===== config.mk =====
export PLATFORM = ihp-sg13g2
export DESIGN_NAME = stage_sequencer
export DESIGN_NICKNAME = d
export VERILOG_FILES = /design/src/rtl/pillar_pkg.sv /design/src/rtl/stage_next_sel.sv /design/src/rtl/stage_sequencer.sv
export SDC_FILE = /design/constraint.sdc
export NUM_CORES = 1
export LEC_CHECK = 0
export BUFFER_PORTS_ARGS = -buffer_cell sg13g2_buf_2
export CAP_MARGIN = 10
export CORE_UTILIZATION = 40
export DETAILED_ROUTE_END_ITERATION = 8
export GPL_ROUTABILITY_DRIVEN = 0
export PLACE_DENSITY_LB_ADDON = 0.2
export SLEW_MARGIN = 25
export SYNTH_ARGS = -nofsm -noshare
export SYNTH_HDL_FRONTEND = slang
export SYNTH_SLANG_ARGS = --single-unit

===== constraint.sdc =====
create_clock -name clk -period 1.35 [get_ports clk]
set_input_delay 0.0675 -clock clk [delete_from_list [all_inputs] [get_ports clk]]
set_output_delay 0.0675 -clock clk [all_outputs]
set_load 0.02 [all_outputs]

===== src/rtl/pillar_pkg.sv =====
// Shared definitions for the pipeline stage sequencer.
//   ST_*          default stage indices (FETCH..WRITEBACK)
//   WAIT_CNT_W    width of the memory wait (timeout) down-counter
//   seq_state_t   sequencer FSM state encoding
package pillar_pkg;

    localparam int ST_FETCH   = 0;
    localparam int ST_DECODE  = 1;
    localparam int ST_EXEC    = 2;
    localparam int ST_MEM     = 3;
    localparam int ST_WB      = 4;

    localparam int WAIT_CNT_W = 4;

    typedef enum logic [1:0] {
        SEQ_RUN    = 2'd0,
        SEQ_WAIT   = 2'd1,
        SEQ_HALTED = 2'd2,
        SEQ_FAULT  = 2'd3
    } seq_state_t;

endpackage


===== src/rtl/stage_next_sel.sv =====
// Next-stage priority search.
// Returns the lowest stage index above the current one whose skip bit is
// clear. Stages 0 and 1 are never skipped; the last stage (WRITEBACK) is the
// fallback when every intermediate stage is masked.
//   stage       in   current stage index
//   skip_mask   in   per-stage skip request from decode
//   next_stage  out  stage to enter on advance
module stage_next_sel
    import pillar_pkg::*;
#(
    parameter int NSTAGES = ST_WB + 1,
    parameter int STAGE_W = 3
) (
    input  logic [STAGE_W-1:0] stage,
    input  logic [NSTAGES-1:0] skip_mask,
    output logic [STAGE_W-1:0] next_stage
);

    // Bits 0/1 and the WRITEBACK bit have no effect on the search.
    logic unused_mask_bits;
    assign unused_mask_bits = ^{skip_mask[1:0], skip_mask[NSTAGES-1]};

    always_comb begin
        next_stage = STAGE_W'(NSTAGES - 1);
        // Walk downwards so the lowest eligible index wins.
        for (int s = NSTAGES - 2; s >= 2; s--) begin
            if (s > int'(stage) && !skip_mask[s]) begin
                next_stage = STAGE_W'(s);
            end
        end
        if (stage == '0) begin
            next_stage = STAGE_W'(1);
        end
    end

endmodule


===== src/rtl/stage_sequencer.sv =====
// Multi-cycle instruction stage sequencer.
// Steps FETCH..WRITEBACK one stage per cycle, skipping stages selected by
// decode, waiting on a req/ack memory at the fetch and memory stages, with
// halt at instruction boundaries, stall, and a sticky memory-timeout fault.
//   clk, reset      clock / async active-high reset
//   skip_mask_i     per-stage skip request (sampled on advance)
//   mem_use_i       instruction accesses memory in the memory stage
//   mem_ack_i       memory completes the outstanding request
//   stall_i         hold current stage and state
//   halt_i          stop at next WRITEBACK;  resume_i  leave HALTED
//   stage_o         current stage index;  stage_en_o  one-hot of it
//   mem_req_o       memory request, held until ack
//   pc_readin_o     PC advance strobe;  retire_o  same cycle
//   ir_load_o       IR capture strobe (fetch ack cycle)
//   instret_o       retired-instruction count
//   halted_o        in HALTED;  fault_o  sticky timeout fault
//
// state      | meaning
// -----------+----------------------------------------------------------
// SEQ_RUN    | advancing one stage per cycle (issues req at fetch/mem)
// SEQ_WAIT   | memory request outstanding, waiting for ack
// SEQ_HALTED | parked at an instruction boundary until resume_i
// SEQ_FAULT  | memory timed out; left only by reset
module stage_sequencer
    import pillar_pkg::*;
#(
    parameter int NSTAGES   = ST_WB + 1,
    parameter int STAGE_W   = 3,
    parameter int FETCH_IDX = ST_FETCH,
    parameter int MEM_IDX   = ST_MEM,
    parameter int TIMEOUT   = 15,
    parameter int CNT_W     = 32
) (
    input  logic               clk,
    input  logic               reset,
    input  logic [NSTAGES-1:0] skip_mask_i,
    input  logic               mem_use_i,
    input  logic               mem_ack_i,
    input  logic               stall_i,
    input  logic               halt_i,
    input  logic               resume_i,
    output logic [STAGE_W-1:0] stage_o,
    output logic [NSTAGES-1:0] stage_en_o,
    output logic               mem_req_o,
    output logic               pc_readin_o,
    output logic               ir_load_o,
    output logic               retire_o,
    output logic [CNT_W-1:0]   instret_o,
    output logic               halted_o,
    output logic               fault_o
);

    localparam logic [STAGE_W-1:0]    FETCH_ST     = STAGE_W'(FETCH_IDX);
    localparam logic [STAGE_W-1:0]    MEM_ST       = STAGE_W'(MEM_IDX);
    localparam logic [STAGE_W-1:0]    WB_ST        = STAGE_W'(NSTAGES - 1);
    localparam logic [WAIT_CNT_W-1:0] TIMEOUT_LOAD = WAIT_CNT_W'(TIMEOUT - 1);

    seq_state_t            state_q, state_d;
    logic [STAGE_W-1:0]    stage_q, stage_d, stage_adv;
    logic [WAIT_CNT_W-1:0] wcnt_q, wcnt_d;
    logic                  ack_held_q, ack_held_d;
    logic                  halt_pend_q, halt_pend_d;
    logic [CNT_W-1:0]      instret_q;
    logic                  req_c, pc_c, ir_c;
    logic                  at_fetch, at_mem, at_wb;

    stage_next_sel #(
        .NSTAGES (NSTAGES),
        .STAGE_W (STAGE_W)
    ) u_next_sel (
        .stage      (stage_q),
        .skip_mask  (skip_mask_i),
        .next_stage (stage_adv)
    );

    assign at_fetch = (stage_q == FETCH_ST);
    assign at_mem   = (stage_q == MEM_ST);
    assign at_wb    = (stage_q == WB_ST);

    always_ff @(posedge clk or posedge reset) begin
        if (reset) begin
            state_q     <= SEQ_RUN;
            stage_q     <= FETCH_ST;
            wcnt_q      <= '0;
            ack_held_q  <= 1'b0;
            halt_pend_q <= 1'b0;
            instret_q   <= '0;
        end else begin
            state_q     <= state_d;
            stage_q     <= stage_d;
            wcnt_q      <= wcnt_d;
            ack_held_q  <= ack_held_d;
            halt_pend_q <= halt_pend_d;
            if (pc_c) begin
                instret_q <= instret_q + CNT_W'(1);
            end
        end
    end

    always_comb begin
        state_d     = state_q;
        stage_d     = stage_q;
        wcnt_d      = wcnt_q;
        ack_held_d  = ack_held_q;
        halt_pend_d = halt_pend_q;
        req_c       = 1'b0;
        pc_c        = 1'b0;
        ir_c        = 1'b0;
        case (state_q)
            SEQ_RUN: begin
                // A halt seen mid-instruction is remembered until WRITEBACK.
                halt_pend_d = halt_pend_q | halt_i;
                if (!stall_i) begin
                    if (at_fetch || (at_mem && mem_use_i)) begin
                        req_c      = 1'b1;
                        state_d    = SEQ_WAIT;
                        wcnt_d     = TIMEOUT_LOAD;
                        ack_held_d = 1'b0;
                    end else if (at_wb) begin
                        pc_c    = 1'b1;
                        stage_d = FETCH_ST;
                        if (halt_i || halt_pend_q) begin
                            state_d     = SEQ_HALTED;
                            halt_pend_d = 1'b0;
                        end
                    end else begin
                        stage_d = stage_adv;
                    end
                end
            end
            SEQ_WAIT: begin
                halt_pend_d = halt_pend_q | halt_i;
                req_c       = 1'b1;
                if (stall_i) begin
                    // Ack during a stall is held for when the stall lifts;
                    // the timeout keeps running (saturating at zero).
                    if (mem_ack_i) begin
                        ack_held_d = 1'b1;
                    end
                    if (wcnt_q != '0) begin
                        wcnt_d = wcnt_q - 1'b1;
                    end
                end else if (mem_ack_i || ack_held_q) begin
                    state_d    = SEQ_RUN;
                    stage_d    = stage_adv;
                    ack_held_d = 1'b0;
                    ir_c       = at_fetch;
                end else if (wcnt_q == '0) begin
                    state_d = SEQ_FAULT;
                end else begin
                    wcnt_d = wcnt_q - 1'b1;
                end
            end
            SEQ_HALTED: begin
                halt_pend_d = 1'b0;
                if (resume_i && !halt_i) begin
                    state_d = SEQ_RUN;
                    stage_d = FETCH_ST;
                end
            end
            default: begin
            end
        endcase
    end

    assign stage_o     = stage_q;
    assign stage_en_o  = (state_q == SEQ_RUN || state_q == SEQ_WAIT)
                         ? (NSTAGES'(1) << stage_q) : '0;
    // Gated by reset so the request drops immediately, even in the issue cycle.
    assign mem_req_o   = req_c & ~reset;
    assign pc_readin_o = pc_c;
    assign retire_o    = pc_c;
    assign ir_load_o   = ir_c;
    assign instret_o   = instret_q;
    assign halted_o    = (state_q == SEQ_HALTED);
    assign fault_o     = (state_q == SEQ_FAULT);

endmodule


# Yosys cells after proc, flatten, opt, wreduce, memory -nomap -nowiden
# Cells that the tools add are included.
[word_totals] wordCells=102 regBits=43 output_inout_bits=46 inputBits=12
[op_classes] muxes=48 n_eq_ne=19 n_addsub=2 shift=1 n_reduce_logical=21 order_cmp=2 bitwise=3
[ops] op="adder 32 x 1 -> 32 bit, second input constant" n=1
[ops] op="two-way mux 3 bit" n=9
[ops] op="two-way mux 4 bit" n=6
[ops] op="!= test 3 bit, second input constant" n=8
[ops] op="two-way mux 1 bit" n=18
[ops] op="two-way mux 2 bit" n=8
[ops] op="AND reduction 6 bit" n=2
[ops] op="!= test 2 bit, second input constant" n=5
[ops] op="one-hot mux 3 bit (3 select lines)" n=1
[ops] op="one-hot mux 4 bit (2 select lines)" n=1
[ops] op="AND reduction 7 bit" n=1
[ops] op="> comparator 2 x 3 -> 1 bit, first input constant" n=2
[ops] op="one-hot mux 2 bit (3 select lines)" n=1
[ops] op="two-way mux 5 bit" n=1
[ops] op="AND reduction 5 bit" n=1
[ops] op="left shift 1 x 3 -> 5 bit, first input constant" n=1
[ops] op="equality test 2 bit, second input constant" n=2
[ops] op="logical AND 1 bit" n=4
[ops] op="zero test 4 bit" n=1
[ops] op="logical OR 1 bit" n=4
[ops] op="one-hot mux 1 bit (2 select lines)" n=2
[ops] op="nonzero test 4 bit" n=1
[ops] op="subtractor 4 x 1 -> 4 bit, second input constant" n=1
[ops] op="equality test 3 x 2 -> 1 bit, second input constant" n=1
[ops] op="other kinds (12)" n=14

# Longest topological paths before layout
# Gate-level depths: netlist (run 1).
[depth] word_depth=9 ltp_mapped=7

# By module
# From an unflattened synthesis (run 1), not the netlist that was laid out.
[hier_totals] cells_unflattened=216 hier_area_um2=3935.3
[by_module_without_submodules] mod="stage_sequencer" cells_each=204 instances=1 area_per_inst_um2=3819.2
[by_module_without_submodules] mod="stage_next_sel" cells_each=12 instances=1 area_per_inst_um2=116.1

# Worst setup path after synthesis (run 1)
# OpenSTA, ideal clock, no wires.
[synth_timing] kind="reg2reg" start="reg stage_q[2], in the netlist stage_o[2]" end="reg instret_q[1], in the netlist instret_o[1]" arrival_ps=1330 setup_slack_ps=-105 n_path_buf=1 path_stages_with_launch=7 cell_sequence="dfrbpq_1 > buf_1 > inv_1 > or2_1 > nor4_1 > nand2_1 > xnor2_1"
[synth_between] elab_chain_cells=6
[synth_rtl] item="start: declaration" line="stage_sequencer.sv:59" text="logic [STAGE_W-1:0] stage_q, stage_d, stage_adv;"
[synth_rtl] item="start signal: assignment" line="stage_sequencer.sv:90" text="stage_q <= stage_d;"
[synth_rtl] item="equality test 3 x 2 -> 1 bit" line="stage_sequencer.sv:77" text="assign at_mem = (stage_q == MEM_ST);"
[synth_rtl] item="logical AND 1 bit" line="stage_sequencer.sv:114" text="if (at_fetch || (at_mem && mem_use_i)) begin"
[synth_rtl] item="logical OR 1 bit" line="stage_sequencer.sv:114"
[synth_rtl] item="two-way mux 1 bit (*)" line="stage_sequencer.sv:114"
[synth_rtl] item="two-way mux 1 bit (*)" line="stage_sequencer.sv:113" text="if (!stall_i) begin"
[synth_rtl] item="two-way mux 1 bit (*)" line="stage_sequencer.sv:109" text="case (state_q)"
[synth_rtl] item="via pc_readin_o" line="stage_sequencer.sv:45" text="output logic pc_readin_o,"
[synth_rtl] item="end signal: assignment" line="stage_sequencer.sv:95" text="instret_q <= instret_q + CNT_W'(1);"
[synth_rtl] item="end: declaration" line="stage_sequencer.sv:63" text="logic [CNT_W-1:0] instret_q;"
# The timed path passes the listed nets; every way through them passes the cells marked *.
# A chain may end at the register's enable or synchronous reset.

# Worst setup path after layout (run 1)
[layout_timing] start="reg instret_q[14], in the netlist instret_o[14]" end="reg instret_q[21], in the netlist instret_o[21]"
[layout_between] elab_chain_cells=1
[layout_rtl] item="adder 32 x 1 -> 32 bit" line="stage_sequencer.sv:95"
# Every way passes these cells.

==> summary.md, run 1 <==
| Metric | Value |
|---|---|
| Status | `completed` |
| Register area share after synthesis | `0.535` |
| Slew at the pin closest to its max-slew limit | `0.246 ns` |
| Initial antenna violation count | `0` |
| Die ar. | `0.0180 mm²` |
| Finish-stage setup viols | `0` |
| Clk_skew | `0.00373 ns` |
| Hold Crit Class | `input pin to register` |
| Rel. slew slack | `0.902` |
| Slew Viols, Final | `0` |
| Crit path capture type | `register` |
| Share of cells above drive strength 1 | `0.245` |
| DRT iter0 DRCs | `83` |
| Arrival @ worst endpoint | `1.36 ns` |
| Power Density | `744 mW/mm²` |
| Rows | `25` |
| Syn nets | `231` |
| Synth warnings | `1` |
| Syn Inst Count | `219` |
| Post-DP HPWL | `5.43 mm` |
| Post-route ant nets | `0` |
| TritonRoute pass-1 iters | `4` |
| Die Y | `134 µm` |
| Metal2 GRT Util | `0.136` |
| Hold slack final | `0.0422 ns` |
| Routed via count | `1833` |
| I/O pins | `58` |
| F_max | `0.807 GHz` |
| Crit path time final | `1.24 ns` |
| Area grow syn2layout | `22.1%` |
| Metal4 usage | `0` |
| Req. time, crit path | `1.47 ns` |
| Max-fanout violation count | `0` |
| Max cap viols | `0` |
| First-pass GRT wire length | `11.6 mm` |
| Setup TNS | `0 ns` |
| GR Util All Layers | `0.0573` |
| Overflow after GRT | `0` |
| Clock tree buffer depth | `2` |
| Final core utilization | `0.515` |
| CP Class | `register to register` |
| Peak VDD IR | `19.7 mV` |
| TritonCTS clock tree | `done` |
| Avg Synthesized Cell Area | `18.0 µm²` |
| GRT busiest layer | `Metal2` |
| Tap Cells | `0` |
| CTS H-tree lvls | `3` |
| # hold bufs at CTS | `0` |
| Post-synth cell types | `27` |
| Worst-path clk slew | `0.04 ns` |
| Fin. Hold Viols | `0` |
| DRC errors left | `0` |
| Vias per inst | `5.75` |
| Crit path max fanout | `4` |
| Fill cells | `561` |
| Final wirelength | `7.10 mm` |
| Initial Util | `0.422` |
| WL/cell | `22.3 µm` |
| Yosys reg bits | `43` |
| Ant. Diodes | `0` |
| # port buffers | `54` |
| Die W | `134 µm` |
| Total CTS buffers | `9` |
| Pleak | `303 nW` |
| Final Cycle Share | `0.917` |
| Largest net degree at the start of global routing | `9` |
| RSZ-0062 raised after global routing | `false` |
| Synthesized area | `0.00394 mm²` |
| Sink Count | `43` |
| Grt Metal3 use | `0.0974` |
| Core footprint | `0.00934 mm²` |
| Startpoint Class | `register` |
| Nets@finish | `328` |
| Clk Latency, worst-skew pair | `0.23 ns` |
| Clock root cell | `buf_4` |
| Vias in the first global route | `1950` |
-- stage by stage --
step                      std cells  worst slack, ns  power, mW  cell area [µm²]
after CTS                       312           0.0374       3.56             4730
final                           319            0.112       3.58             4810
after floorplan                 219          0.00686       2.77             3950
after detailed placement        298           0.0635       3.03             4570
after global routing            319         0.000601       3.78             4810
after global placement          298           0.0831       3.03             4570
-- worst max-delay path, cell delays in order (launching register included) --
cell	delay [ns]
dfrbpq_1	0.21
and4_1	0.20
nand4_1	0.12
buf_1	0.12
nor3_2	0.11
buf_1	0.12
nand4_1	0.14
xnor2_1	0.11
-- synth_stat cells --
| cell | count | area, µm² |
|---|---|---|
| buf_1 | 4 | 29.0 |
| xor2_1 | 9 | 131 |
| and2_1 | 6 | 54.4 |
| nor4_1 | 6 | 65.3 |
| and3_1 | 1 | 12.7 |
| nand2_1 | 18 | 131 |
| and4_1 | 3 | 43.5 |
| or2_1 | 5 | 45.4 |
| nor2_1 | 15 | 109 |
| a221oi_1 | 2 | 29.0 |
| buf_8 | 1 | 23.6 |
| nor3_2 | 1 | 16.3 |
| dfrbpq_1 | 43 | 2110 |
| nor3_1 | 8 | 72.6 |
| a21oi_1 | 11 | 99.8 |
| nand4_1 | 10 | 109 |
| nor4_2 | 2 | 43.5 |
| o21ai_1 | 12 | 109 |
| a22oi_1 | 2 | 21.7 |
| nand3_1 | 15 | 136 |
| nor2b_1 | 5 | 45.4 |
| nand2b_1 | 2 | 18.1 |
| a21o_1 | 2 | 25.4 |
| buf_16 | 1 | 45.4 |
| inv_1 | 10 | 54.4 |
| or4_1 | 2 | 29.0 |
| xnor2_1 | 23 | 334 |
-- sequential cells by signal (all words and copies together) (netlist names) --
signal and flops:
ack_held_q 1, halt_pend_q 1, state_q 2, instret_o 32, stage_o 3, wcnt_q 4
-- cell usage in the layout (no fill, tap or decap), drive strengths merged --
master  count
a22oi       2
nand2b      2
xnor2      23
a21oi      11
and2        6
and3        1
dfrbpq     43
nor2       15
o21ai      12
and4        3
nor2b       5
inv        15
nand3      15
nand4      10
a21o        2
a221oi      2
nor3        9
xor2        9
or4         2
buf       101
nor4        8
or2         5
nand2      18
-- final cells by class --
type	count	area, µm²	share of cell area
Sequential cell	43	2110	0.438
Multi-Input combinational cell	160	1700	0.354
Timing Repair Buffer	92	787	0.164
Clock buffer	9	131	0.0272
Inverter	10	54.4	0.0113
Clock inverter	5	27.2	0.00566
-- what timing repair did --
action	4_1_cts	5_1_grt
setup buffers	0	7
resized for setup	0	6
endpoints found under the setup margin	0	14
-- power breakdown --
group | total, mW | switching (mW) | internal [mW]
clock | 0.539 | 0.283 | 0.256
sequential | 2.10 | 0.116 | 1.98
combinational | 0.943 | 0.562 | 0.381
-- per-layer routing --
layer / vias up / wire length (µm)
Metal5: - / 0
Metal4: 0 / 129
Metal3: 33 / 3360
Metal2: 808 / 3620
Metal1: 992 / -
-- worst paths after layout --
check,start,endpoint,slack (ns),depth (start not counted)
hold / removal,halt_i,halt_pend_q,0.04,3
setup / recovery,instret_o[14],instret_o[21],0.11,7
setup reg to reg,instret_o[14],instret_o[21],0.11,7
min in group asynchronous,reset,wcnt_q[2],0.18,2
hold reg to reg,instret_o[31],instret_o[31],0.28,1
max in group asynchronous,reset,instret_o[8],0.81,4
-- cell families after synthesis --
group | synth area share
and+or+nand+nor | 0.236
DFF | 0.535
xor gates and xnor gates | 0.118
AOI/OAI and AO/OA | 0.0723
buffers and inverters | 0.0387
(Power assumes the default switching activity.)
==> inputs of run 2 (changes only) <==
--- a/config.mk
+++ b/config.mk
@@ -5,6 +5,7 @@
 export SDC_FILE = /design/constraint.sdc
 export NUM_CORES = 1
 export LEC_CHECK = 0
+export ABC_AREA = 1
 export BUFFER_PORTS_ARGS = -buffer_cell sg13g2_buf_2
 export CAP_MARGIN = 10
 export CORE_UTILIZATION = 40
==> summary.md, run 2 <==
| Metric | Value |
|---|---|
| Status | `finished, violations left` |
| Failing checks | `setup timing` |
| Gate power share | `0.017` |
| Initial antenna violation count | `0` |
| Final cell count without fillers | `385` |
| Area grow syn2layout | `35.8%` |
| First-pass GRT wire length | `12.5 mm` |
| Crit path max fanout | `3` |
| Die ar. | `0.0178 mm²` |
| Share of cells above drive strength 1 | `0.296` |
| Overflow after GRT | `0` |
| Final Cycle Share | `1.44` |
| Placed insts | `356` |
| Startpoint Class | `register` |
| Clock root cell | `buf_4` |
| Post-route ant nets | `0` |
| Synth warnings | `1` |
| Finish-stage setup viols | `17` |
| Ant. Diodes | `0` |
| Fin. Hold Viols | `0` |
| Hold path startpoint | `mem_ack_i` |
| Clk Latency, worst-skew pair | `0.23 ns` |
| Register area share after synthesis | `0.544` |
| Die W | `133 µm` |
| Post-DP HPWL | `5.75 mm` |
| Worst-path clk slew | `0.05 ns` |
| Arrival @ worst endpoint | `2.06 ns` |
| # port buffers | `54` |
| Max reg flops | `32` |
| Yosys reg bits | `43` |
| Rel. slew slack | `0.908` |
| Largest net degree at the start of global routing | `9` |
| Final core utilization | `0.568` |
| Pleak | `276 nW` |
| DRC errors left | `0` |
| Ys flop type | `dfrbpq_1` |
| # hold bufs at CTS | `0` |
| Peak VDD IR | `6.96 mV` |
| Hold Crit Class | `input pin to register` |
| Worst setup margin | `-0.596 ns` |
| F_max | `0.514 GHz` |
| Slew at the pin closest to its max-slew limit | `0.232 ns` |
| Crit path time final | `1.95 ns` |
| Max-fanout violation count | `0` |
| RSZ-0062 raised after global routing | `true` |
| Nets@finish | `392` |
| Slew Viols, Final | `0` |
| Synthesized area | `0.00387 mm²` |
| Most frequent cells in the layout | `65 x buf_1, 64 x buf_2, 42 x inv_1` |
| Cell internal pwr | `1.94 mW` |
| FF-to-FF Start | `instret_o[0]` |
| Tap Cells | `0` |
| Initial Util | `0.418` |
| Clock tree buffer depth | `2` |
| Vias in the first global route | `2089` |
| Max cap viols | `0` |
| Die Y | `133 µm` |
| I/O pins | `58` |
| Register share of total power | `0.734` |
| Most frequent cells after synthesis | `43 x dfrbpq_1, 41 x inv_1, 33 x nor2_1` |
| Total CTS buffers | `9` |
| Syn nets | `254` |
| GR Util All Layers | `0.0632` |
| Most frequent cell after synthesis | `dfrbpq_1` |
| Core footprint | `0.00925 mm²` |
| CP Launch Point | `instret_o[0]` |
| CP Class | `register to register` |
| TritonRoute pass-1 iters | `4` |
| Clk_skew | `0.00598 ns` |
| CTS H-tree lvls | `3` |
| Commonest non-fill, non-tap cell in the layout | `buf_1` |
| Post-synth top area share | `0.544` |
| Crit path capture type | `register` |
| Req. time, crit path | `1.46 ns` |
| Sink Count | `43` |
| Rows | `25` |
| Avg Synthesized Cell Area | `16.0 µm²` |
| Syn Inst Count | `242` |
| Power Density | `429 mW/mm²` |
| Clock power frac | `0.249` |
| TritonCTS clock tree | `done` |
| Vias per inst | `4.89` |
| DRT iter0 DRCs | `72` |
| Sw frac | `0.138` |
| Hold slack final | `0.0726 ns` |
| Routed via count | `1883` |
| Largest cells by area after synthesis | `dfrbpq_1 54%, xnor2_1 8.2%, nor2_1 6.2%` |
| Synth area leader | `dfrbpq_1` |
| WL/cell | `19.4 µm` |
| Final wirelength | `7.46 mm` |
| Sw power | `0.312 mW` |
| Post-synth cell types | `21` |
run 2: cell types whose count changed in the layout (fill, tap and decap cells not counted), moves of 7 or more:
cell    before  now
nor2_1      15   24
nor3_2       2    9
inv_1       15   42
nor2_2       0   10
buf_1       29   65
run 2: final timing paths:
kind / to / slack (ns) / cells after the start
setup / recovery: instret_o[30] / -0.60 / 14
hold / removal: ack_held_q / 0.07 / 3
setup reg to reg: instret_o[30] / -0.60 / 14
hold reg to reg: instret_o[30] / 0.30 / 1
max in group asynchronous: instret_o[7] / 0.81 / 4
min in group asynchronous: wcnt_q[3] / 0.24 / 2
run 2: through the flow:
step	power (mW)	setup WS, ns	area, µm²	setup TNS [ns]
4_1_cts	2.27	-0.509	5190	-5.18
3_5_place_dp	1.71	-0.545	4830	-4.64
3_3_place_gp	1.71	-0.467	4830	-3.84
5_1_grt	2.33	-0.822	5260	-9.41
2_1_floorplan	1.69	-0.674	3880	-5.21
6_report	2.25	-0.596	5260	-5.90
run 2: per-layer routing:
metal | global-route usage | vias to the layer above | wire (µm)
Metal2 | 0.158 | 793 | 4000
Metal1 | - | 1079 | -
Metal4 | 0.00397 | 0 | 118
Metal3 | 0.0982 | 11 | 3340
Metal5 | 0 | - | 0
run 2: area by class of cell:
cell class	count	area (µm²)
Inverter	41	234
Multi-Input combinational cell	154	1600
Fill cell	527	4000
Clock inverter	5	27.2
Sequential cell	43	2120
Timing Repair Buffer	131	1130
Clock buffer	11	145
run 2: what timing repair did:
action	in CTS	in global routing
gates resized for setup	14	24
pin swaps	4	10
setup buffers	21	10
setup endpoints to repair	19	29
run 2: critical path: stages, from the launching register on:
cell      delay, ns
dfrbpq_2       0.19
nand2_2        0.05
nor2_2         0.06
nand4_1        0.14
buf_1          0.11
nor3_2         0.08
nand4_1        0.15
nor3_2         0.11
nand4_1        0.15
nor3_2         0.11
nand4_1        0.19
nor3_2         0.13
nand4_1        0.15
buf_1          0.11
xnor2_1        0.08
run 2: power groups by stage:
| stage | clock network [mW] | registers [mW] | logic, mW |
|---|---|---|---|
| 4_1_cts | 0.580 | 1.65 | 0.0388 |
| 3_5_place_dp | 0 | 1.68 | 0.0386 |
| 5_1_grt | 0.639 | 1.65 | 0.0430 |
| 3_3_place_gp | 0 | 1.68 | 0.0379 |
| 6_report | 0.560 | 1.66 | 0.0385 |
| 2_1_floorplan | 0 | 1.68 | 0.0162 |
run 2: logic make-up after synthesis:
logic type / count (synthesis) / share of synthesized area
AO/OA/AOI/OAI: 25 / 0.0595
XOR/XNOR: 28 / 0.105
buffers and inverters: 45 / 0.0651
flip-flops: 43 / 0.544
AND/OR/NAND/NOR: 101 / 0.226
